==> config.mk <==
export PLATFORM = ihp-sg13g2
export DESIGN_NAME = alu_exec
export DESIGN_NICKNAME = d
export VERILOG_FILES = /design/src/rtl/alu_exec.sv
export SDC_FILE = /design/constraint.sdc
export NUM_CORES = 1
export LEC_CHECK = 0
export ABC_CLOCK_PERIOD_IN_PS = 4760
export BUFFER_PORTS_ARGS = -buffer_cell sg13g2_buf_2
export CAP_MARGIN = 15
export CORE_UTILIZATION = 55
export DETAILED_ROUTE_END_ITERATION = 16
export PLACE_DENSITY = 0.81
export SETUP_SLACK_MARGIN = 0.02
export SLEW_MARGIN = 20
export SYNTH_ARGS = -nofsm -noshare
export SYNTH_HDL_FRONTEND = slang
export SYNTH_SLANG_ARGS = --single-unit
==> constraint.sdc <==
create_clock -name clk -period 4.76 [get_ports clk]
set_input_delay 0.476 -clock clk [delete_from_list [all_inputs] [get_ports clk]]
set_output_delay 0.476 -clock clk [all_outputs]
set_load 0.03 [all_outputs]
==> src/rtl/alu_exec.sv <==
// RV32I integer execute unit: single-cycle add/sub/logic/compare and an
// iterative one-bit-per-cycle shifter, returned over a valid/ready handshake.
module alu_exec #(
  parameter int REG_DATA_WIDTH = 32
) (
  input  logic                      clk,
  input  logic                      nreset,
  input  logic                      in_valid,
  output logic                      in_ready,
  input  logic [1:0]                alu_op,
  input  logic [2:0]                funct3,
  input  logic [6:0]                funct7,
  input  logic [REG_DATA_WIDTH-1:0] in_a,
  input  logic [REG_DATA_WIDTH-1:0] in_b,
  output logic                      out_valid,
  input  logic                      out_ready,
  output logic [REG_DATA_WIDTH-1:0] result,
  output logic                      zero,
  output logic                      illegal
);

  localparam int W  = REG_DATA_WIDTH;
  localparam int SW = $clog2(REG_DATA_WIDTH);

  typedef enum logic [1:0] {IDLE, SHIFT, DONE} state_t;
  typedef enum logic [3:0] {
    OP_ADD, OP_SUB, OP_SLL, OP_SLT, OP_SLTU, OP_XOR,
    OP_SRL, OP_SRA, OP_OR, OP_AND, OP_ILL
  } op_t;
  typedef enum logic [1:0] {SH_LL, SH_RL, SH_RA} shk_t;

  state_t         state;
  op_t            dec;
  shk_t           dec_shk;
  shk_t           shk;
  logic [W-1:0]   value;
  logic [W-1:0]   shreg;
  logic [W-1:0]   sh_next;
  logic [SW-1:0]  cnt;
  logic [SW-1:0]  sh_amt;
  logic           is_shift;

  assign sh_amt    = in_b[SW-1:0];
  assign in_ready  = (state == IDLE);
  assign out_valid = (state == DONE);

  always_comb begin
    dec = OP_ILL;
    unique case (alu_op)
      2'b00: dec = OP_ADD;
      2'b01: dec = OP_SUB;
      2'b10: begin
        if (funct7 == 7'b0000000) begin
          unique case (funct3)
            3'b000: dec = OP_ADD;
            3'b001: dec = OP_SLL;
            3'b010: dec = OP_SLT;
            3'b011: dec = OP_SLTU;
            3'b100: dec = OP_XOR;
            3'b101: dec = OP_SRL;
            3'b110: dec = OP_OR;
            3'b111: dec = OP_AND;
          endcase
        end else if (funct7 == 7'b0100000) begin
          if (funct3 == 3'b000)      dec = OP_SUB;
          else if (funct3 == 3'b101) dec = OP_SRA;
        end
      end
      2'b11: begin
        // funct7 is immediate bits here; it only qualifies the shift forms
        unique case (funct3)
          3'b000: dec = OP_ADD;
          3'b001: if (funct7 == 7'b0000000) dec = OP_SLL;
          3'b010: dec = OP_SLT;
          3'b011: dec = OP_SLTU;
          3'b100: dec = OP_XOR;
          3'b101: begin
            if (funct7 == 7'b0000000)      dec = OP_SRL;
            else if (funct7 == 7'b0100000) dec = OP_SRA;
          end
          3'b110: dec = OP_OR;
          3'b111: dec = OP_AND;
        endcase
      end
    endcase
  end

  always_comb begin
    value    = '0;
    is_shift = 1'b0;
    dec_shk  = SH_LL;
    case (dec)
      OP_ADD:  value = in_a + in_b;
      OP_SUB:  value = in_a - in_b;
      OP_SLT:  value = {{(W-1){1'b0}}, ($signed(in_a) < $signed(in_b))};
      OP_SLTU: value = {{(W-1){1'b0}}, (in_a < in_b)};
      OP_XOR:  value = in_a ^ in_b;
      OP_OR:   value = in_a | in_b;
      OP_AND:  value = in_a & in_b;
      OP_SLL:  begin value = in_a; is_shift = 1'b1; dec_shk = SH_LL; end
      OP_SRL:  begin value = in_a; is_shift = 1'b1; dec_shk = SH_RL; end
      OP_SRA:  begin value = in_a; is_shift = 1'b1; dec_shk = SH_RA; end
      default: value = '0;
    endcase
  end

  always_comb begin
    sh_next = shreg;
    case (shk)
      SH_LL:   sh_next = {shreg[W-2:0], 1'b0};
      SH_RL:   sh_next = {1'b0, shreg[W-1:1]};
      default: sh_next = {shreg[W-1], shreg[W-1:1]};
    endcase
  end

  always_ff @(posedge clk or negedge nreset) begin
    if (!nreset) begin
      state   <= IDLE;
      result  <= '0;
      zero    <= 1'b1;
      illegal <= 1'b0;
      shreg   <= '0;
      cnt     <= '0;
      shk     <= SH_LL;
    end else begin
      case (state)
        IDLE: begin
          if (in_valid) begin
            if (is_shift && (sh_amt != '0)) begin
              shreg <= in_a;
              cnt   <= sh_amt;
              shk   <= dec_shk;
              state <= SHIFT;
            end else begin
              result  <= value;
              zero    <= (value == '0);
              illegal <= (dec == OP_ILL);
              state   <= DONE;
            end
          end
        end
        SHIFT: begin
          shreg <= sh_next;
          cnt   <= cnt - SW'(1);
          if (cnt == SW'(1)) begin
            result  <= sh_next;
            zero    <= (sh_next == '0);
            illegal <= 1'b0;
            state   <= DONE;
          end
        end
        DONE: begin
          if (out_ready) state <= IDLE;
        end
        default: state <= IDLE;
      endcase
    end
  end

endmodule

==> results of run 1 <==
[layer usage]
| metal | part of all wire | wire length [um] | vias up |
|---|---|---|---|
| Metal1 | - | - | 5813 |
| Metal2 | 0.44 | 21100 | 5538 |
| Metal3 | 0.47 | 22600 | 698 |
| Metal4 | 0.079 | 3750 | 31 |
| Metal5 | 0.0050 | 240 | - |
[final timing paths]
check,endpoint,cells after the start
hold / removal,result[20]$_DFFE_PN0P_,2
setup / recovery,zero$_DFFE_PN1P_,16
hold reg to reg,result[20]$_DFFE_PN0P_,2
min in group asynchronous,result[6]$_DFFE_PN0P_,1
setup reg to reg,result[15]$_DFFE_PN0P_,8
max in group asynchronous,shreg[31]$_DFFE_PN0P_,5
[cells by family after synthesis]
group,Yosys count,synth area share
AOI/OAI and AO/OA,475,0.272
xor gates and xnor gates,43,0.0351
buffers and inverters,226,0.0961
DFF,75,0.207
muxes,24,0.0245
and+or+nand+nor,742,0.366
[metrics by stage]
stage / cell area, um2 / instances / setup WS [ps] / power (mW)
2_1_floorplan: 17800 / 1585 / 2030 / 2.16
3_3_place_gp: 18400 / 1672 / 1250 / 2.52
3_5_place_dp: 18400 / 1672 / 1130 / 2.55
4_1_cts: 19200 / 1694 / 1460 / 3.27
5_1_grt: 19200 / 1694 / 1110 / 3.45
6_report: 19200 / 1694 / 1300 / 3.29
[worst max-delay path, cell delays in order]
cell,delay (ps)
buf_2,60
buf_1,140
nor3_1,210
a21oi_1,70
o21ai_1,300
a221oi_1,180
a221oi_1,630
a221oi_1,250
a221oi_1,180
nand4_1,150
nor4_1,170
nand4_1,180
nor4_2,170
nand4_1,230
nor4_2,140
a221oi_1,90
[power by group]
group | switching (mW) | internal (mW)
Clock | 0.212 | 0.505
Sequential | 0.155 | 1.22
Combinational | 0.762 | 0.437
Total | 1.13 | 2.16
[registers in the layout, indices dropped and copies added, names as in the netlist]
register and cells:
result 32, cnt 5, illegal 1, shreg 32, shk 2, state 2
zero 1
[synth_stat cells, types with 26 or more instances]
| library cell | number |
|---|---|
| o21ai_1 | 203 |
| a21oi_1 | 131 |
| nor3_1 | 53 |
| a221oi_1 | 48 |
| nand3_1 | 74 |
| a21o_1 | 53 |
| buf_2 | 33 |
| nand2b_1 | 48 |
| inv_1 | 63 |
| xnor2_1 | 26 |
| buf_1 | 118 |
| nor2_1 | 125 |
| nand2_1 | 222 |
| dfrbpq_1 | 75 |
| nand4_1 | 32 |
| and2_1 | 36 |
| nor2b_1 | 39 |
| a22oi_1 | 38 |
| nor4_1 | 30 |
[layout make-up]
type                            count  area [um2]  share of cell area
Sequential cell                    75        3670               0.191
Clock inverter                      5        27.2             0.00142
Multi-Input combinational cell   1284       12400               0.645
Inverter                           63         343              0.0178
Timing Repair Buffer              250        2020               0.105
Clock buffer                       17         749              0.0390
==> metrics.md, run 1 <==
| Metric | Value |
|---|---|
| Status | `complete, but fails checks` |
| Failing checks | `max-fanout violations` |
| Crit path launch type | `primary input` |
| Post-synthesis sequential area ratio | `0.207` |
| GR peak layer | `Metal2` |
| Synth top area cells | `dfrbpq_1, o21ai_1, nand2_1, a21oi_1, nor2_1` |
| Mapped Avg Cell Area | `11.2 um2` |
| PortBufs | `115` |
| CTS Root Cell | `buf_8` |
| Metal2 usage | `0.318` |
| Max-fanout violation count | `1` |
| Slew @ Worst Pin | `733 ps` |
| Antenna Cells | `0` |
| H-tree depth | `4` |
| Crit Path Category | `primary input to register` |
| Vias in the first global route | `11,400` |
| Syn Inst Count | `1,585` |
| Slew Limit Fails | `0` |
| Leading area contributor after synthesis | `dfrbpq_1` |
| Die ar. | `46,200 um2` |
| Reg clk slew, reported paths | `30 ps` |
| Via Count | `12,100` |
| Die Wd | `215 um` |
| Hold_ws | `282 ps` |
| Syn_nets | `1,665` |
| Tmin final | `3460 ps` |
| Post-CTS Resized | `0` |
| Largest net degree at the start of global routing | `17` |
| Drt drc | `0` |
| Final period util | `0.727` |
| Static Leak | `872 nW` |
| P&R area growth vs syn | `8.06%` |
| Setup violations, final | `0` |
| Commonest non-fill, non-tap cells in the layout | `nand2_1, o21ai_1, buf_1` |
| Maxcap violations | `0` |
| Num rows | `47` |
| Die Y | `215 um` |
| CP max FO | `8` |
| Setup repair bufs after CTS | `0` |
| Initial Util | `0.558` |
| Fin Setup TNS | `0 ps` |
| CP required | `4930 ps` |
| CTS tree | `done` |
| 1st-pass router iterations | `5` |
| Wire per inst | `28.2 um` |
| Yosys reg bits | `75` |
| Fin Clk Skew | `9.50 ps` |
| Via density | `7.13` |
| Starting DRT DRC Count | `998` |
| Hold Buf Count CTS | `0` |
| Commonest non-fill, non-tap cell in the layout | `nand2_1` |
| PwrDens | `171 nW/um2` |
| GP Congestion | `0.544` |
| GRT Metal4 Usage | `0.00468` |
| Max-Slew Margin vs Limit | `0.708` |
| Fin util | `0.603` |
| Hold Vio Cnt, Final | `0` |
| Total CTS buffers | `17` |
| CTS Sinks | `75` |
| Metal3 usage | `0.230` |
| Grt total ovfl | `0` |
| Share of cells above drive strength 1 | `0.0821` |
| CP Capture Type | `register` |
| Top cell type's share of synthesized area | `0.207` |
| Unrepaired setup endpoints after global routing | `no` |
| R2r startpoint | `state[1]$_DFFE_PN0P_` |
| # fillers | `1,886` |
| Tap cells | `0` |
| First-pass GRT wire length | `74,700 um` |
| Cell variety after synth | `31` |
| Core area | `31,900 um2` |
| Final wirelength | `47,700 um` |
| Worst skew pair latency | `300 ps` |
| Total GRT Usage | `0.136` |
| I/O pins | `116` |
| Clk buf depth | `2` |
| Fmax | `0.289 GHz` |
| VDD IR max | `0.00995 V` |
| Launch point of the critical path | `alu_op[0]` |
| Mapped Area | `17,800 um2` |
| DRT antenna net count | `0` |
| Synth warn | `1` |
| Post-DP HPWL | `39,200 um` |
| Fin nets | `1,771` |
| Worst EP arrival | `3630 ps` |
| Dominant synthesized flop cell | `dfrbpq_1` |
| Antenna violations before repair | `0` |
| Reg2reg setup slack | `2860 ps` |
| Hold Path Origin | `result[20]$_DFFE_PN0P_` |
| Hold WC Path Type | `register to register` |
(Power assumes the default switching activity.)
==> run 2: changes to the inputs <==
--- a/config.mk
+++ b/config.mk
@@ -5,12 +5,12 @@
 export SDC_FILE = /design/constraint.sdc
 export NUM_CORES = 1
 export LEC_CHECK = 0
-export ABC_CLOCK_PERIOD_IN_PS = 4760
+export ABC_CLOCK_PERIOD_IN_PS = 3000
 export BUFFER_PORTS_ARGS = -buffer_cell sg13g2_buf_2
 export CAP_MARGIN = 15
 export CORE_UTILIZATION = 55
 export DETAILED_ROUTE_END_ITERATION = 16
-export PLACE_DENSITY = 0.81
+export PLACE_DENSITY = 0.84
 export SETUP_SLACK_MARGIN = 0.02
 export SLEW_MARGIN = 20
 export SYNTH_ARGS = -nofsm -noshare
==> constraint.sdc (replaced) <==
create_clock -name clk -period 3 [get_ports clk]
set_input_delay 0.3 -clock clk [delete_from_list [all_inputs] [get_ports clk]]
set_output_delay 0.3 -clock clk [all_outputs]
set_load 0.03 [all_outputs]
==> run 2 against run 1 <==
Net effect:
- the run still ends with max-fanout violations unresolved
- via count is 3.7% higher
- non-clock buffer count rose by 58
- first-iteration DRC count increased by 2.7%
- clock skew shrank 3.9 ps
- core utilization rose by 1.4 points
- hold slack lost 73 ps
- cell count increased by 3.4%
==> metrics.md, run 2 (synthesized netlist as in run 1, its figures left out) <==
| Metric | Value |
|---|---|
| Status | `complete, but fails checks` |
| Failing checks | `max-fanout violations` |
| Drt drc | `0` |
| Seq pwr share | `0.413` |
| Fin Clk Skew | `5.58 ps` |
| Non-filler instance count after layout | `1,752` |
| Commonest non-fill, non-tap cells in the layout | `nand2_1, o21ai_1, buf_1` |
| Vias in the first global route | `11,800` |
| Metal3 wire len | `23,000 um` |
| Fin util | `0.617` |
| Fmax | `0.345 GHz` |
| Largest net degree at the start of global routing | `17` |
| Reg2reg setup slack | `1070 ps` |
| 1st-pass router iterations | `5` |
| Logic pwr share | `0.372` |
| Num rows | `47` |
| Tap cells | `0` |
| Die Wd | `215 um` |
| Tmin final | `2900 ps` |
| Fin nets | `1,829` |
| Hold Buf Count CTS | `0` |
| Core area | `31,900 um2` |
| Post-route Metal2 wirelength | `21,400 um` |
| CTS tree | `done` |
| Post-DP HPWL | `41,100 um` |
| Static Leak | `853 nW` |
| Maxcap violations | `0` |
| Unrepaired setup endpoints after global routing | `no` |
| H-tree depth | `4` |
| Commonest non-fill, non-tap cell in the layout | `nand2_1` |
| WL Metal4 | `4760 um` |
| Die Y | `215 um` |
| Total GRT Usage | `0.139` |
| P&R area growth vs syn | `10.6%` |
| Final Instance Area | `19,700 um2` |
| CTS Root Cell | `buf_8` |
| Placed insts | `1,728` |
| Starting DRT DRC Count | `1,025` |
| P_sw | `1.81 mW` |
| Final wirelength | `49,400 um` |
| Die ar. | `46,200 um2` |
| Worst skew pair latency | `290 ps` |
| First-pass GRT wire length | `76,800 um` |
| Antenna Cells | `0` |
| Setup violations, final | `0` |
| Hold Vio Cnt, Final | `0` |
| Slew @ Worst Pin | `403 ps` |
| Sw frac | `0.344` |
| Antenna violations before repair | `0` |
| Share of cells above drive strength 1 | `0.0856` |
| Via Count | `12,500` |
| Max-Slew Margin vs Limit | `0.839` |
| Top Registers | `result x32, shreg x32, cnt x5` |
| Crit Path Category | `primary input to register` |
| Slew Limit Fails | `0` |
| GP Congestion | `0.553` |
| Wire per inst | `28.2 um` |
| Post-CTS Resized | `0` |
| Initial Util | `0.558` |
| Reg clk slew, reported paths | `30 ps` |
| Max-fanout violation count | `1` |
| Via density | `7.15` |
| DRT antenna net count | `0` |
| Grt total ovfl | `0` |
| I/O pins | `116` |
| Clk buf depth | `2` |
| Worst EP arrival | `3050 ps` |
| Clock power frac | `0.214` |
| Post-route setup slack | `104 ps` |
| CP required | `3150 ps` |
| PwrDens | `268 nW/um2` |
| Placed standard-cell area | `18,900 um2` |
| PortBufs | `115` |
| Post-place setup slack | `-102 ps` |
| CP Capture Type | `register` |
| Crit path launch type | `primary input` |
| CTS Sinks | `75` |
| VDD IR max | `0.00533 V` |
| Total CTS buffers | `17` |
| Fin Setup TNS | `0 ps` |
| Hold WC Path Type | `primary input to register` |
| Final period util | `0.965` |
| CP max FO | `8` |
| Cell Int Power | `3.46 mW` |
-- run 2: what timing repair did --
item	4_1_cts	5_1_grt
setup buffers	0	2
endpoints found under the hold margin	0	0
endpoints found under the setup margin	0	1
-- run 2: layout make-up --
type | instances | area (um2)
clock inverter | 5 | 27.2
clock buffer | 17 | 749
inverter | 63 | 343
multi-input combinational | 1284 | 12400
sequential | 75 | 3670
timing repair buffer | 308 | 2480
fill | 1819 | 12200
-- run 2: path summary, 6_finish.rpt --
kind / startpoint / end / depth (start not counted)
setup reg to reg: shk[1]$_DFFE_PN0P_ / zero$_DFFE_PN1P_ / 8
hold / removal: out_ready / state[1]$_DFFE_PN0P_ / 3
hold reg to reg: result[28]$_DFFE_PN0P_ / result[28]$_DFFE_PN0P_ / 2
setup / recovery: funct7[1] / zero$_DFFE_PN1P_ / 18
max in group asynchronous: nreset / cnt[1]$_DFFE_PN0P_ / 4
min in group asynchronous: nreset / state[0]$_DFFE_PN0P_ / 1
-- run 2: metrics by stage --
step	total power, mW	hold WS, ps
after CTS	5.24	196
after floorplan	3.43	272
final	5.27	210
after global placement	4.03	270
after global routing	5.53	203
after detailed placement	4.10	281
-- run 2: metal layers --
layer | part of all wire | vias up | global-route usage
Metal2 | 0.43 | 5653 | 0.327
Metal1 | - | 5941 | -
Metal5 | 0.0046 | - | 0
Metal4 | 0.096 | 28 | 0.00506
Metal3 | 0.47 | 899 | 0.234
-- run 2: power groups by stage --
stage | Clock [mW] | Sequential [mW] | Combinational (mW)
after floorplan | 0 | 2.25 | 1.17
final | 1.13 | 2.18 | 1.96
after CTS | 1.14 | 2.17 | 1.93
after global routing | 1.18 | 2.21 | 2.14
after detailed placement | 0 | 2.18 | 1.92
after global placement | 0 | 2.17 | 1.86
-- run 2: worst max-delay path, cell delays in order --
cell	delay, ps
buf_2	60
nor4_2	130
buf_2	140
nand3_1	90
o21ai_1	260
nand2_1	210
buf_2	170
nor2_1	130
o21ai_1	90
a22oi_1	110
and4_1	200
nand4_1	150
nor4_1	180
nand4_1	180
nor4_2	170
nand4_1	240
nor4_2	140
a221oi_1	100
==> run 3: changes to the inputs <==
--- a/config.mk
+++ b/config.mk
@@ -8,11 +8,11 @@
 export ABC_CLOCK_PERIOD_IN_PS = 3000
 export BUFFER_PORTS_ARGS = -buffer_cell sg13g2_buf_2
 export CAP_MARGIN = 15
-export CORE_UTILIZATION = 55
+export CORE_UTILIZATION = 56
 export DETAILED_ROUTE_END_ITERATION = 16
-export PLACE_DENSITY = 0.84
+export PLACE_DENSITY = 0.85
 export SETUP_SLACK_MARGIN = 0.02
-export SLEW_MARGIN = 20
+export SLEW_MARGIN = 0
 export SYNTH_ARGS = -nofsm -noshare
 export SYNTH_HDL_FRONTEND = slang
 export SYNTH_SLANG_ARGS = --single-unit
==> run 3 against run 2 <==
Net effect:
- the flow still finishes with violations (max-fanout violations)
- die area is 1.5% lower
- hold slack better by 8.4 ps
- clock power barely moved
- fmax increased by 3.9%
- count of clock-buffer cells in the layout stayed put
- global-route usage grew 0.13 points
- first-iteration DRC count is 19% higher
- sequential power barely moved
- non-clock buffer count increased by 5
- via count rose by 0.11%
- flip-flop and latch count unchanged
- clock skew grew 2.3 ps
- critical endpoint unchanged
- largest power group unchanged
- highest routed layer unchanged
==> metrics.md, run 3 (synthesized netlist as in run 1, its figures left out) <==
| Metric | Value |
|---|---|
| Clock power frac | `0.215` |
| First-pass GRT wire length | `76,000 um` |
| Antenna violations before repair | `0` |
| Via Count | `12,500` |
| Initial Util | `0.576` |
| Post-route setup slack | `211 ps` |
| Max-fanout violation count | `1` |
| Share of cells above drive strength 1 | `0.0865` |
| Status | `complete, but fails checks` |
| Crit path launch type | `primary input` |
| Pwr Total | `5.27 mW` |
| Slew @ Worst Pin | `368 ps` |
| Starting DRT DRC Count | `1,218` |
| Unrepaired setup endpoints after global routing | `no` |
| Fin nets | `1,834` |
| Hold WC Path Type | `primary input to register` |
| Wire per inst | `27.9 um` |
| Crit Path Category | `primary input to register` |
| Placed insts | `1,729` |
| Failing checks | `max-fanout violations` |
| Post-DP HPWL | `41,000 um` |
| Antenna Cells | `0` |
| Sw frac | `0.343` |
| CP Capture Type | `register` |
| CP max FO | `7` |
| Non-filler instance count after layout | `1,757` |
| Grt total ovfl | `0` |
| 1st-pass router iterations | `5` |
| Post-place setup slack | `-46.2 ps` |
| Drt drc | `0` |
| CTS Root Cell | `buf_8` |
| Vias in the first global route | `11,600` |
| CTS tree | `done` |
| Total CTS buffers | `17` |
| Reg clk slew, reported paths | `30 ps` |
| H-tree depth | `4` |
| P_sw | `1.81 mW` |
| Via density | `7.13` |
| CP required | `3150 ps` |
| Die Y | `213 um` |
| Static Leak | `795 nW` |
| Multi-input logic area | `12,400 um2` |
| CTS Sinks | `75` |
| Setup violations, final | `0` |
| Clk buf depth | `2` |
| VDD IR max | `0.0131 V` |
| Max-Slew Margin vs Limit | `0.853` |
| I/O pins | `116` |
| Commonest non-fill, non-tap cells in the layout | `nand2_1, o21ai_1, buf_1` |
| Die Wd | `213 um` |
| Hold Vio Cnt, Final | `0` |
| Fin Clk Skew | `7.91 ps` |
| Logic pwr share | `0.372` |
| Final period util | `0.930` |
| GP Congestion | `0.540` |
| Final wirelength | `49,000 um` |
| Worst skew pair latency | `300 ps` |
| Cell Int Power | `3.46 mW` |
| Core area | `30,900 um2` |
| Maxcap violations | `0` |
| Die ar. | `45,500 um2` |
| # fillers | `1,703` |
| DRT antenna net count | `0` |
| PwrDens | `267 nW/um2` |
| Total GRT Usage | `0.141` |
| Tmin final | `2790 ps` |
| PortBufs | `115` |
| Largest net degree at the start of global routing | `17` |
| Flip-flop and latch area | `3670 um2` |
| Commonest non-fill, non-tap cell in the layout | `nand2_1` |
| Seq pwr share | `0.413` |
| Top Registers | `result x32, shreg x32, cnt x5` |
| Worst EP arrival | `2940 ps` |
| Fmax | `0.359 GHz` |
| P&R area growth vs syn | `10.9%` |
| Num rows | `46` |
| Slew Limit Fails | `0` |
| Tap cells | `0` |
run 3: changes by cell type in the layout (fill, tap and decap cells not counted), sizes merged:
cell  previous run  this run
buf            325       330
run 3: power groups by stage:
stage	clock [mW]	combinational [mW]	sequential [mW]
after floorplan	0	1.17	2.25
after global placement	0	1.86	2.17
after detailed placement	0	1.91	2.18
after CTS	1.14	1.92	2.18
after global routing	1.18	2.13	2.22
final	1.13	1.96	2.18
run 3: layer usage:
metal | global-route usage | vias to the layer above | part of all wire | routed length (um)
Metal5 | 0.00209 | - | 0.0077 | 379
Metal4 | 0.00670 | 40 | 0.097 | 4730
Metal3 | 0.234 | 904 | 0.47 | 22800
Metal2 | 0.329 | 5644 | 0.43 | 21100
Metal1 | - | 5947 | - | -
run 3: worst max-delay path: stages:
cell and delay, ps:
buf_2 60, nor4_2 210, buf_1 160, nand2_1 90
or2_1 160, a21o_1 190, nand3_1 170, buf_1 160
buf_1 170, buf_1 190, or4_1 140, nand4_1 180
nor3_1 180, and4_1 210, nand4_1 150, nor4_2 120
a221oi_1 90
run 3: final cells by class:
| type | instances | area share |
|---|---|---|
| clock buffers | 17 | 0.0380 |
| clock inverters | 5 | 0.00138 |
| inverters | 63 | 0.0174 |
| multi-input cells | 1284 | 0.629 |
| flip-flops and latches | 75 | 0.186 |
| repair buffers | 313 | 0.128 |
run 3: through the flow:
step / area [um2] / hold WS, ps / TNS, ps / util
finish: 19700 / 218 / 0 / 0.638
global route: 19700 / 192 / 0 / 0.638
CTS: 19700 / 198 / 0 / 0.637
detailed placement: 18900 / 276 / -73.5 / 0.612
global placement: 18900 / 272 / 0 / 0.612
floorplan: 17800 / 272 / 0 / -
run 3: what timing repair did:
item | CTS | global route
hold buffers | 0 | 0
hold endpoints to repair | 0 | 0
resized for setup | 0 | 1
setup buffers | 0 | 6
setup endpoints to repair | 0 | 1
run 3: worst paths after layout:
check,cells after the start,slack (ps),start,end
max reg2reg,9,1060,shk[1]$_DFFE_PN0P_,zero$_DFFE_PN1P_
max in group asynchronous,4,1950,nreset,result[17]$_DFFE_PN0P_
min,3,220,out_ready,state[1]$_DFFE_PN0P_
max,17,210,funct7[6],zero$_DFFE_PN1P_
min reg2reg,2,280,result[8]$_DFFE_PN0P_,result[8]$_DFFE_PN0P_
min in group asynchronous,1,240,nreset,cnt[0]$_DFFE_PN0P_
